<file path="src/rtl/prod_accumulator_pkg.sv">
// Shared types and default sizing for the product accumulator.
package prod_accumulator_pkg;

  typedef enum logic {
    ACC  = 1'b0,
    HOLD = 1'b1
  } state_t;

  localparam int N_TERMS_DEF = 4;
  localparam int ACC_W_DEF   = 8;

endpackage

</file>
<file path="src/rtl/acc_adder.sv">
// Unsigned W-bit adder with carry-out, shared by accumulate and overflow paths.
module acc_adder #(
  parameter int W = 8
) (
  input  logic [W-1:0] a,
  input  logic [W-1:0] b,
  output logic [W-1:0] sum,
  output logic         carry
);

  assign {carry, sum} = {1'b0, a} + {1'b0, b};

endmodule

</file>
<file path="src/rtl/prod_accumulator.sv">
// Sums N_TERMS multiplier products into one result and holds it until taken.
// state | meaning
// ACC   | collecting products, in_ready high
// HOLD  | presenting out_sum/out_ovf, out_valid high
module prod_accumulator
  import prod_accumulator_pkg::*;
#(
  parameter int N_TERMS = N_TERMS_DEF,
  parameter int ACC_W   = ACC_W_DEF
) (
  input  logic             clk,
  input  logic             rst,
  input  logic             in_valid,
  output logic             in_ready,
  input  logic [5:0]       in_prod,
  input  logic             flush,
  output logic             out_valid,
  input  logic             out_ready,
  output logic [ACC_W-1:0] out_sum,
  output logic             out_ovf
);

  localparam int CNT_W = $clog2(N_TERMS + 1);
  localparam logic [CNT_W-1:0] LAST = CNT_W'(N_TERMS - 1);

  state_t           state, state_nxt;
  logic [ACC_W-1:0] acc, acc_nxt, add_sum, prod_ext;
  logic [CNT_W-1:0] cnt, cnt_nxt;
  logic             ovf, ovf_nxt, add_carry, accept;

  assign prod_ext = ACC_W'(in_prod);

  acc_adder #(.W(ACC_W)) u_adder (
    .a     (acc),
    .b     (prod_ext),
    .sum   (add_sum),
    .carry (add_carry)
  );

  assign in_ready  = (state == ACC);
  assign out_valid = (state == HOLD);
  assign accept    = in_valid & in_ready;
  assign out_sum   = acc;
  assign out_ovf   = ovf;

  always_ff @(posedge clk) begin
    if (rst) begin
      state <= ACC;
      acc   <= '0;
      cnt   <= '0;
      ovf   <= 1'b0;
    end else begin
      state <= state_nxt;
      acc   <= acc_nxt;
      cnt   <= cnt_nxt;
      ovf   <= ovf_nxt;
    end
  end

  // flush outranks both accept and the output handshake
  always_comb begin
    state_nxt = state;
    acc_nxt   = acc;
    cnt_nxt   = cnt;
    ovf_nxt   = ovf;
    if (flush) begin
      state_nxt = ACC;
      acc_nxt   = '0;
      cnt_nxt   = '0;
      ovf_nxt   = 1'b0;
    end else begin
      case (state)
        ACC: begin
          if (accept) begin
            acc_nxt = add_sum;
            ovf_nxt = ovf | add_carry;
            if (cnt == LAST) begin
              state_nxt = HOLD;
              cnt_nxt   = '0;
            end else begin
              cnt_nxt = cnt + CNT_W'(1);
            end
          end
        end
        HOLD: begin
          if (out_ready) begin
            state_nxt = ACC;
            acc_nxt   = '0;
            cnt_nxt   = '0;
            ovf_nxt   = 1'b0;
          end
        end
        default: state_nxt = ACC;
      endcase
    end
  end

endmodule

</file>
<file path="config.mk">
export PLATFORM = asap7
export DESIGN_NAME = prod_accumulator
export DESIGN_NICKNAME = d
export VERILOG_FILES = /design/src/rtl/prod_accumulator_pkg.sv /design/src/rtl/acc_adder.sv /design/src/rtl/prod_accumulator.sv
export SDC_FILE = /design/constraint.sdc
export NUM_CORES = 1
export LEC_CHECK = 0
export BUFFER_PORTS_ARGS = -buffer_cell BUFx2_ASAP7_75t_R
export CAP_MARGIN = 20
export CORE_UTILIZATION = 55
export CORNER = WC
export CTS_CLUSTER_DIAMETER = 25
export CTS_CLUSTER_SIZE = 40
export DETAILED_ROUTE_END_ITERATION = 10
export GPL_TIMING_DRIVEN = 0
export PLACE_DENSITY = 0.8
export SLEW_MARGIN = 30
export SYNTH_ARGS = -nofsm -noshare
export SYNTH_HDL_FRONTEND = slang
export SYNTH_SLANG_ARGS = --single-unit
</file>
<file path="constraint.sdc">
# times in ps, capacitances in fF
create_clock -name clk -period 544 [get_ports clk]
set_input_delay 27.2 -clock clk [delete_from_list [all_inputs] [get_ports clk]]
set_output_delay 27.2 -clock clk [all_outputs]
set_load 2 [all_outputs]
</file>
==> results of run 1 <==
[cell families (layout without fill, tap and decap cells)]
| kind of cell | Yosys count | count (layout) | share of synthesized area (%) |
|---|---|---|---|
| AO/OA/AOI/OAI | 35 | 35 | 30.36 |
| XOR/XNOR | 4 | 4 | 4.323 |
| adder cells (fa/ha/maj) | 4 | 4 | 3.939 |
| buffers and inverters | 22 | 47 | 7.973 |
| flip-flops | 13 | 13 | 24.98 |
| AND/OR/NAND/NOR | 46 | 46 | 28.43 |
[tightest hold or removal path, delay by kind of cell]
family	cells	cell delay [ps]
and+or+nand+nor	1	28
buffers and inverters	1	21
AOI/OAI and AO/OA	1	14
[worst max-delay path by stage]
stage | start | endpoint | slack, ps | cells after the start
2_1_floorplan | out_sum[1]$_SDFFE_PP0P_ | out_sum[4]$_SDFFE_PP0P_ | 109 | 8
3_3_place_gp | out_sum[1]$_SDFFE_PP0P_ | out_sum[4]$_SDFFE_PP0P_ | 98 | 8
3_5_place_dp | out_sum[1]$_SDFFE_PP0P_ | out_sum[4]$_SDFFE_PP0P_ | 98 | 8
4_1_cts | out_sum[1]$_SDFFE_PP0P_ | out_sum[4]$_SDFFE_PP0P_ | 92 | 8
5_1_grt | out_sum[1]$_SDFFE_PP0P_ | out_sum[4]$_SDFFE_PP0P_ | 73 | 8
6_report | out_sum[1]$_SDFFE_PP0P_ | out_sum[4]$_SDFFE_PP0P_ | 91 | 8
[routing by layer]
metal,share of wire [%],up-vias
M3,50,58
M2,36,622
M4,9.0,16
M6,0,0
M1,-,488
M7,0,-
M5,4.3,0
[where the power goes]
| part | switching [W] | internal [W] | total (W) |
|---|---|---|---|
| clock | 0.00000730 | 0.00000580 | 0.0000131 |
| sequential | 0.000000797 | 0.0000229 | 0.0000237 |
| combinational | 0.00000674 | 0.00000666 | 0.0000136 |
| total | 0.0000148 | 0.0000353 | 0.0000504 |
[synth_stat cells, drive strengths merged]
cell type | n | area (um2)
AND2 | 13 | 1.283
AND3 | 7 | 0.6124
AND4 | 4 | 0.4228
AND5 | 1 | 0.1166
AO21 | 5 | 0.4520
AO211 | 1 | 0.2333
AO22 | 2 | 0.2624
AO221 | 2 | 0.2916
AO222 | 2 | 0.3499
AO32 | 1 | 0.1166
AOI21 | 2 | 0.2333
AOI211 | 2 | 0.3499
BUF | 2 | 0.2187
DFFHQN | 13 | 3.791
FA | 1 | 0.2041
INV | 20 | 0.9914
MAJ | 3 | 0.3937
NAND2 | 7 | 0.6124
NOR2 | 8 | 0.6998
OA21 | 5 | 0.5103
OA211 | 6 | 0.6998
OA222 | 1 | 0.1750
OA31 | 2 | 0.4374
OAI21 | 3 | 0.3499
OAI22 | 1 | 0.1458
OR2 | 2 | 0.1750
OR3 | 2 | 0.1750
OR4 | 1 | 0.1021
OR5 | 1 | 0.1166
XNOR2 | 4 | 0.6561
[stage by stage]
step | utilization [%] | cells | hold WS [ps]
floorplan | - | 124 | 48.66
global placement | 67.00 | 183 | 76.16
CTS | 68.09 | 187 | 2.747
global route | 68.09 | 187 | 3.228
finish | 68.09 | 187 | 2.886
detailed placement | 67.00 | 183 | 76.43
[layout make-up]
| class | count | area, um2 |
|---|---|---|
| Tap cell | 38 | 1.108 |
| Clock buffer | 4 | 0.2916 |
| Buffer | 2 | 0.2187 |
| Fill cell | 163 | 8.486 |
| Multi-Input combinational cell | 89 | 10.18 |
| Timing Repair Buffer | 21 | 1.531 |
| Inverter | 20 | 0.9914 |
| Sequential cell | 13 | 3.791 |
[state kept, by name (all words and copies together), names as in the netlist]
signal     cells
out_ovf        1
cnt            3
out_sum        8
out_valid      1
==> results.cfg, run 1 <==
[global_routing]
m4_usage_pct = 3.412
first_global_vias = 1184
grt_max_degree = 11
grt-busiest-layer = M2
grt.m2_usage_pct = 14.84
grtUsagem3_pct = 14.28
grt_pass1_wl_um = 483
grt_usage_pct = 7.159
overflow = 0

[floorplanning]
initial_utilization_pct = 57.07
top_level_ports = 22
die_h_um = 7.253
dieArea_um2 = 52.61
die_w_um = 7.253
core_region_area_um2 = 26.59
rows = 19

[critical_path]
worstPathRequired_ps = 585
crit-reg2reg-capture = out_sum[4]$_SDFFE_PP0P_
max_stage_delay_ps = 113
r2r_start = out_sum[1]$_SDFFE_PP0P_
cp_data_arrival_time_ps = 494
critPathLaunchType = register
end_kind = register
crit_buf_inv = 2
path_cells = INVx2 -> FAx1 -> INVx1 -> MAJx2 -> MAJx2 -> XNOR2x1 -> OA211x2 -> AOI211x1
setup.reg_to_reg.worst_slack_ps = 91
cp_max_fo = 5
r2r_cells = 8
cpMostUsedCell = MAJx2
crit_slowest_cell = DFFHQNx1
worst-setup-path-type = reg2reg
cp_top_family = adder cells

[timing]
fin_crit_sh_pct = 83.30
clock_skew_ps = 3.187
period_minus_slack_ps = 453.2
setup_viol = 0
rsz0062_at_grt = no
fin_setup_tns_ps = 0
hold_viol_final = 0
slew_headroom_pct = 65.13
clock.fmax_mhz = 2207
setup_slack_ps = 90.84
worst_pin_slew_ps = 111.6
slew_violations = 0

[route]
drc = 0
routedWlPerCell_um = 1.481
ant_nets = 0
route.m3.wl_um = 139
routedLengthm2_um = 100
avgViaCountPerCell = 6.332
routed_wl_um = 277
vias = 1184
wl_m4_um = 25
initialDrtViolationCount = 31
dr.pass1.iters = 4

[finish]
final_cell_mix = BUFx2, INVx1, DFFHQNx1, AND2x2, NOR2x1
nets = 162
fin_area_um2 = 18.11
antenna_cells = 0
drive_gt1_share_pct = 48.99
area_growth_syn_to_layout_pct = 19.31
final_common_cell = BUFx2

[synthesis]
syn_area_um2 = 15.18
synth.net_count = 136
synth-seq-cells = 13
synthesis.instances = 124
seq_area_frac_synth_pct = 24.98
avgSynthCellArea_um2 = 0.1224
yosys_warnings = 1
synthDistinctLibCells = 38

[hold_path]
hold_depth = 3
holdCritPathClass = in2reg
min_from = flush
hold_path_end = out_sum[4]$_SDFFE_PP0P_

[clock_tree]
cts.sinks = 13
post-cts-setup-buffers = 0
clock_path_buffers = 2
cts.repair.resized = 0
htree_levels = 1
cts_made_buffers = 3
clk_pin_slew_ps = 38
cts_tree = built
root_buffer = BUFx2
insertion_delay_ps = 62
holdBufCountCts = 0

[pwr]
p_per_area_mw_per_mm2 = 2783
ir_worst_vdd_v = 0.001709
p_leak_nw = 228.1
p_total_w = 0.00005040

[job]
max_cap_viol_count = 0

[placed_design]
placed_area_um2 = 17.82
place_ws_ps = 98.33
hpwl_um = 225.9
place.gp.congestion = 0.4968
port_buffers = 21

[status]
status = complete, no violations
No activity file was read; power rests on OpenSTA's default activity.
==> inputs of run 2 (changes only) <==
Settings changed: CORE_UTILIZATION 55 to 50, PLACE_DENSITY 0.8 to 0.77.
Clock period 544 ps to 410 ps, I/O delays scaled along.
==> run 2 against run 1 <==
Critical path depth grew 1. Clock-buffer cell count is the same. Total power grew 36%. First-iteration DRC count shrank 16%. Critical path type unchanged.
==> results.cfg, run 2 (same netlist as run 1, synthesis figures left out) <==
[clock_tree]
root_buffer = BUFx2
cts_made_buffers = 3
clk_pin_slew_ps = 37
cts.sinks = 13
insertion_delay_ps = 61
clock_path_buffers = 2
htree_levels = 1
cts_tree = built

[global_routing]
grt_max_degree = 11
overflow = 0
grt_pass1_wl_um = 485
grt_usage_pct = 6.574
first_global_vias = 1217

[critical_path]
worst-setup-path-type = reg2reg
cp_top_family = adder cells
path_cells = INVx2 -> AND2x4 -> FAx1 -> INVx1 -> MAJx2 -> MAJx2 -> XNOR2x1 -> OA211x2 -> AOI211x1
crit_slowest_cell = DFFHQNx1
end_kind = register
setup.reg_to_reg.worst_slack_ps = 0.5
max_stage_delay_ps = 91
worstPathRequired_ps = 450
crit_buf_inv = 2
cp_data_arrival_time_ps = 450
cpMostUsedCell = MAJx2
cp_max_fo = 2
critPathLaunchType = register

[finish]
nets = 177
final_common_cell = BUFx2
fill_cells = 159
largest_reg_flops = 8
final_cell_mix = BUFx2, INVx1, DFFHQNx1, AND2x2, NOR2x1
fin_area_um2 = 19.36
antenna_cells = 0
area_growth_syn_to_layout_pct = 27.57
drive_gt1_share_pct = 54.27

[timing]
worst_pin_slew_ps = 88.79
period_minus_slack_ps = 409.5
fin_crit_sh_pct = 99.88
rsz0062_at_grt = yes
setup_viol = 0
hold_viol_final = 0
slew_violations = 0
clock_skew_ps = 2.922
slew_headroom_pct = 72.25
clock.fmax_mhz = 2442

[pwr]
ir_worst_vdd_v = 0.002629
p_leak_nw = 251.3
p_per_area_mw_per_mm2 = 3528
p_total_w = 0.00006831

[route]
avgViaCountPerCell = 6.333
routed_wl_um = 301
ant_nets = 0
dr.pass1.iters = 2
drc = 0
vias = 1292
initialDrtViolationCount = 26
routedWlPerCell_um = 1.475

[hold_path]
holdCritPathClass = in2reg

[floorplanning]
die_h_um = 7.509
rows = 20
initial_utilization_pct = 51.53
die_w_um = 7.509
core_region_area_um2 = 29.45
dieArea_um2 = 56.39
top_level_ports = 22

[job]
max_cap_viol_count = 0

[placed_design]
place.gp.congestion = 0.4776
port_buffers = 21
hpwl_um = 225.6
placed_area_um2 = 17.95

[status]
status = complete, no violations
run 2: cell count changes in the layout (fill, tap and decap cells not counted):
cell,change
AND2x2,-1
AND2x4,+1
BUFx2,+13
BUFx3,+2
DFFHQNx1,-1
DFFHQNx2,+1
run 2: worst paths after layout:
path | from | to | depth (start not counted)
worst max-delay path | out_sum[0]$_SDFFE_PP0P_ | out_sum[4]$_SDFFE_PP0P_ | 9
worst min-delay path | rst | out_sum[4]$_SDFFE_PP0P_ | 4
worst max register to register | out_sum[0]$_SDFFE_PP0P_ | out_sum[4]$_SDFFE_PP0P_ | 9
worst min register to register | cnt[2]$_SDFFE_PP0P_ | cnt[2]$_SDFFE_PP0P_ | 2
run 2: timing repair:
| item | 4_1_cts | 5_1_grt |
|---|---|---|
| setup endpoints to repair | 4 | 4 |
| hold buffers | 2 | 1 |
| pin swaps | 3 | 3 |
| hold endpoints to repair | 1 | 1 |
| setup buffers | 5 | 7 |
| gates resized for setup | 1 | 0 |
run 2: final cells by class:
type                    instances  area [um2]  share of cell area (%)
flip-flops and latches         13       3.805                   19.65
repair buffers                 36       2.639                   13.63
plain buffers                   2      0.2333                   1.205
inverters                      20      0.9914                   5.120
well taps                      40       1.166                   6.024
clock buffers                   4      0.2916                   1.506
multi-input cells              89       10.24                   52.86
run 2: layer usage:
| metal | wire length (um) | track usage, % | up-vias |
|---|---|---|---|
| M7 | 0 | 0 | - |
| M3 | 151 | 13.50 | 70 |
| M5 | 14 | 2.296 | 0 |
| M6 | 0 | 0 | 0 |
| M2 | 112 | 13.33 | 688 |
| M1 | - | - | 517 |
| M4 | 22 | 2.828 | 17 |
run 2: power by group:
part	total (W)	internal [W]	switching, W	leakage, nW
combinational	0.0000199	0.0000100	0.00000970	214
clock	0.0000171	0.00000769	0.00000944	3.77
sequential	0.0000312	0.0000304	0.000000847	33.9
run 2: worst register-to-register path, stage delays in order (launching register included):
cell and delay, ps:
DFFHQNx1 91, INVx2 19, AND2x4 30, FAx1 37, INVx1 21, MAJx2 43, MAJx2 43, XNOR2x1 33
OA211x2 51, AOI211x1 21
run 2: through the flow:
stage / util [%] / cells / hold slack [ps] / TNS [ps] / setup slack, ps
4_1_cts: 63.71 / 196 / 2.008 / -3.154 / -3.154
6_report: 65.74 / 204 / 22.04 / 0 / 0.5091
3_3_place_gp: 60.94 / 185 / 69.31 / -70.36 / -31.96
2_1_floorplan: - / 124 / 41.96 / -34.32 / -21.45
5_1_grt: 65.74 / 204 / 18.84 / -21.03 / -12.39
3_5_place_dp: 60.94 / 185 / 68.92 / -68.79 / -32.21
==> inputs of run 3 (changes only) <==
==> constraint.sdc (replaced) <==
# times in ps, capacitances in fF
create_clock -name clk -period 410 [get_ports clk]
set_input_delay 20.5 -clock clk [delete_from_list [all_inputs] [get_ports clk]]
set_output_delay 20.5 -clock clk [all_outputs]
set_load 10 [all_outputs]
==> run 3 against run 2 <==
The run now ends with negative setup slack unresolved. Core utilization down 0.94 points. Routed wire length down 1.3%. Maximum frequency down 2.1%. Non-clock buffer count down 4. Register-to-register slack worse by 9 ps. Clock skew up 3.1 ps. Design area down 1.4%. Worst hold slack worse by 0.98 ps. Critical path type unchanged. Die area unchanged. Cell count down 2.0%. Via count down 2.1%.
==> results.cfg, run 3 (same netlist as run 1, synthesis figures left out) <==
[floorplanning]
dieArea_um2 = 56.39
rows = 20
die_w_um = 7.509
top_level_ports = 22
die_h_um = 7.509
core_region_area_um2 = 29.45
initial_utilization_pct = 51.53

[pwr]
p_leak_nw = 247.3
p_per_area_mw_per_mm2 = 3674
p_total_w = 0.00007013
ir_worst_vdd_v = 0.002567

[hold_path]
holdCritPathClass = in2reg

[placed_design]
place.gp.congestion = 0.4718
place_ws_ps = -34.37
hpwl_um = 227
placed_area_um2 = 17.99
port_buffers = 21

[route]
vias = 1265
avgViaCountPerCell = 6.325
routedWlPerCell_um = 1.485
ant_nets = 0
dr.pass1.iters = 2
initialDrtViolationCount = 22
routed_wl_um = 297
drc = 0

[timing]
fin_crit_sh_pct = 102.0
setup_slack_ps = -8.111
clock_skew_ps = 6.014
worst_pin_slew_ps = 97.82
setup_viol = 3
rsz0062_at_grt = yes
holdWs_ps = 21.06
hold_viol_final = 0
period_minus_slack_ps = 418.1
slew_violations = 0
slew_headroom_pct = 69.43
clock.fmax_mhz = 2392

[clock_tree]
cts.sinks = 13
cts_made_buffers = 3
clk_pin_slew_ps = 41
root_buffer = BUFx2
clock_path_buffers = 2
insertion_delay_ps = 63
cts_tree = built
htree_levels = 1

[global_routing]
grt_max_degree = 11
grt_pass1_wl_um = 505
first_global_vias = 1205
overflow = 0
grt_usage_pct = 6.703

[finish]
post-route-util_pct = 64.80
final_cell_mix = BUFx2, INVx1, DFFHQNx1, AND2x2, NOR2x1
drive_gt1_share_pct = 53.75
antenna_cells = 0
fin_area_um2 = 19.09
area_growth_syn_to_layout_pct = 25.74
largest_reg_flops = 8
nets = 173
final_common_cell = BUFx2

[critical_path]
cp_max_fo = 2
worstPathRequired_ps = 450
cp_data_arrival_time_ps = 458
end_kind = register
worst-setup-path-type = reg2reg
critPathLaunchType = register

[status]
violations = negative setup slack
status = complete, but fails checks

[job]
max_cap_viol_count = 0
## run 3: path summary, 6_finish.rpt
check,startpoint,endpoint,slack [ps],cells after the start
worst min register to register,cnt[2]$_SDFFE_PP0P_,cnt[2]$_SDFFE_PP0P_,91,2
worst max register to register,out_sum[0]$_SDFFE_PP0P_,out_sum[4]$_SDFFE_PP0P_,-8,9
worst min-delay path,in_prod[0],out_sum[0]$_SDFFE_PP0P_,21,3
worst max-delay path,out_sum[0]$_SDFFE_PP0P_,out_sum[4]$_SDFFE_PP0P_,-8,9
## run 3: stage by stage
stage,setup TNS (ps),cells
6_report,-13.39,200
5_1_grt,-49.76,200
4_1_cts,-13.53,196
3_5_place_dp,-76.03,185
3_3_place_gp,-71.59,185
2_1_floorplan,-151.1,124
## run 3: worst max-delay path, stage by stage, from the launching register on
cell and delay [ps]:
DFFHQNx1 97, INVx3 17, AND2x4 29, FAx1 36
INVx1 22, MAJx2 43, MAJx2 43, XNOR2x1 33
OA211x2 52, AOI211x1 21
## run 3: final cells by class
| class | count | area, um2 |
|---|---|---|
| clock buffers | 4 | 0.2916 |
| well taps | 40 | 1.166 |
| plain buffers | 1 | 0.1458 |
| fillers | 177 | 10.37 |
| repair buffers | 33 | 2.406 |
| flip-flops and latches | 13 | 3.805 |
| multi-input cells | 89 | 10.25 |
| inverters | 20 | 1.021 |
## run 3: report_power, final
group	internal [W]	switching (W)
Clock	0.00000769	0.00000993
Sequential	0.0000303	0.000000979
Combinational	0.00000975	0.0000112
## run 3: timing repair
item	in CTS	in global routing
pin swaps	3	3
resized for setup	0	1
endpoints found under the hold margin	1	1
setup buffers	5	4
hold buffers	2	1
setup endpoints to repair	3	4
## run 3: metal layers
| metal | GRT usage (%) | wire, um | part of all wire [%] |
|---|---|---|---|
| M7 | 0 | 0 | 0 |
| M5 | 3.185 | 16 | 5.4 |
| M3 | 13.28 | 149 | 50 |
| M2 | 14.15 | 110 | 37 |
| M6 | 0 | 0 | 0 |
| M4 | 2.103 | 20 | 6.7 |
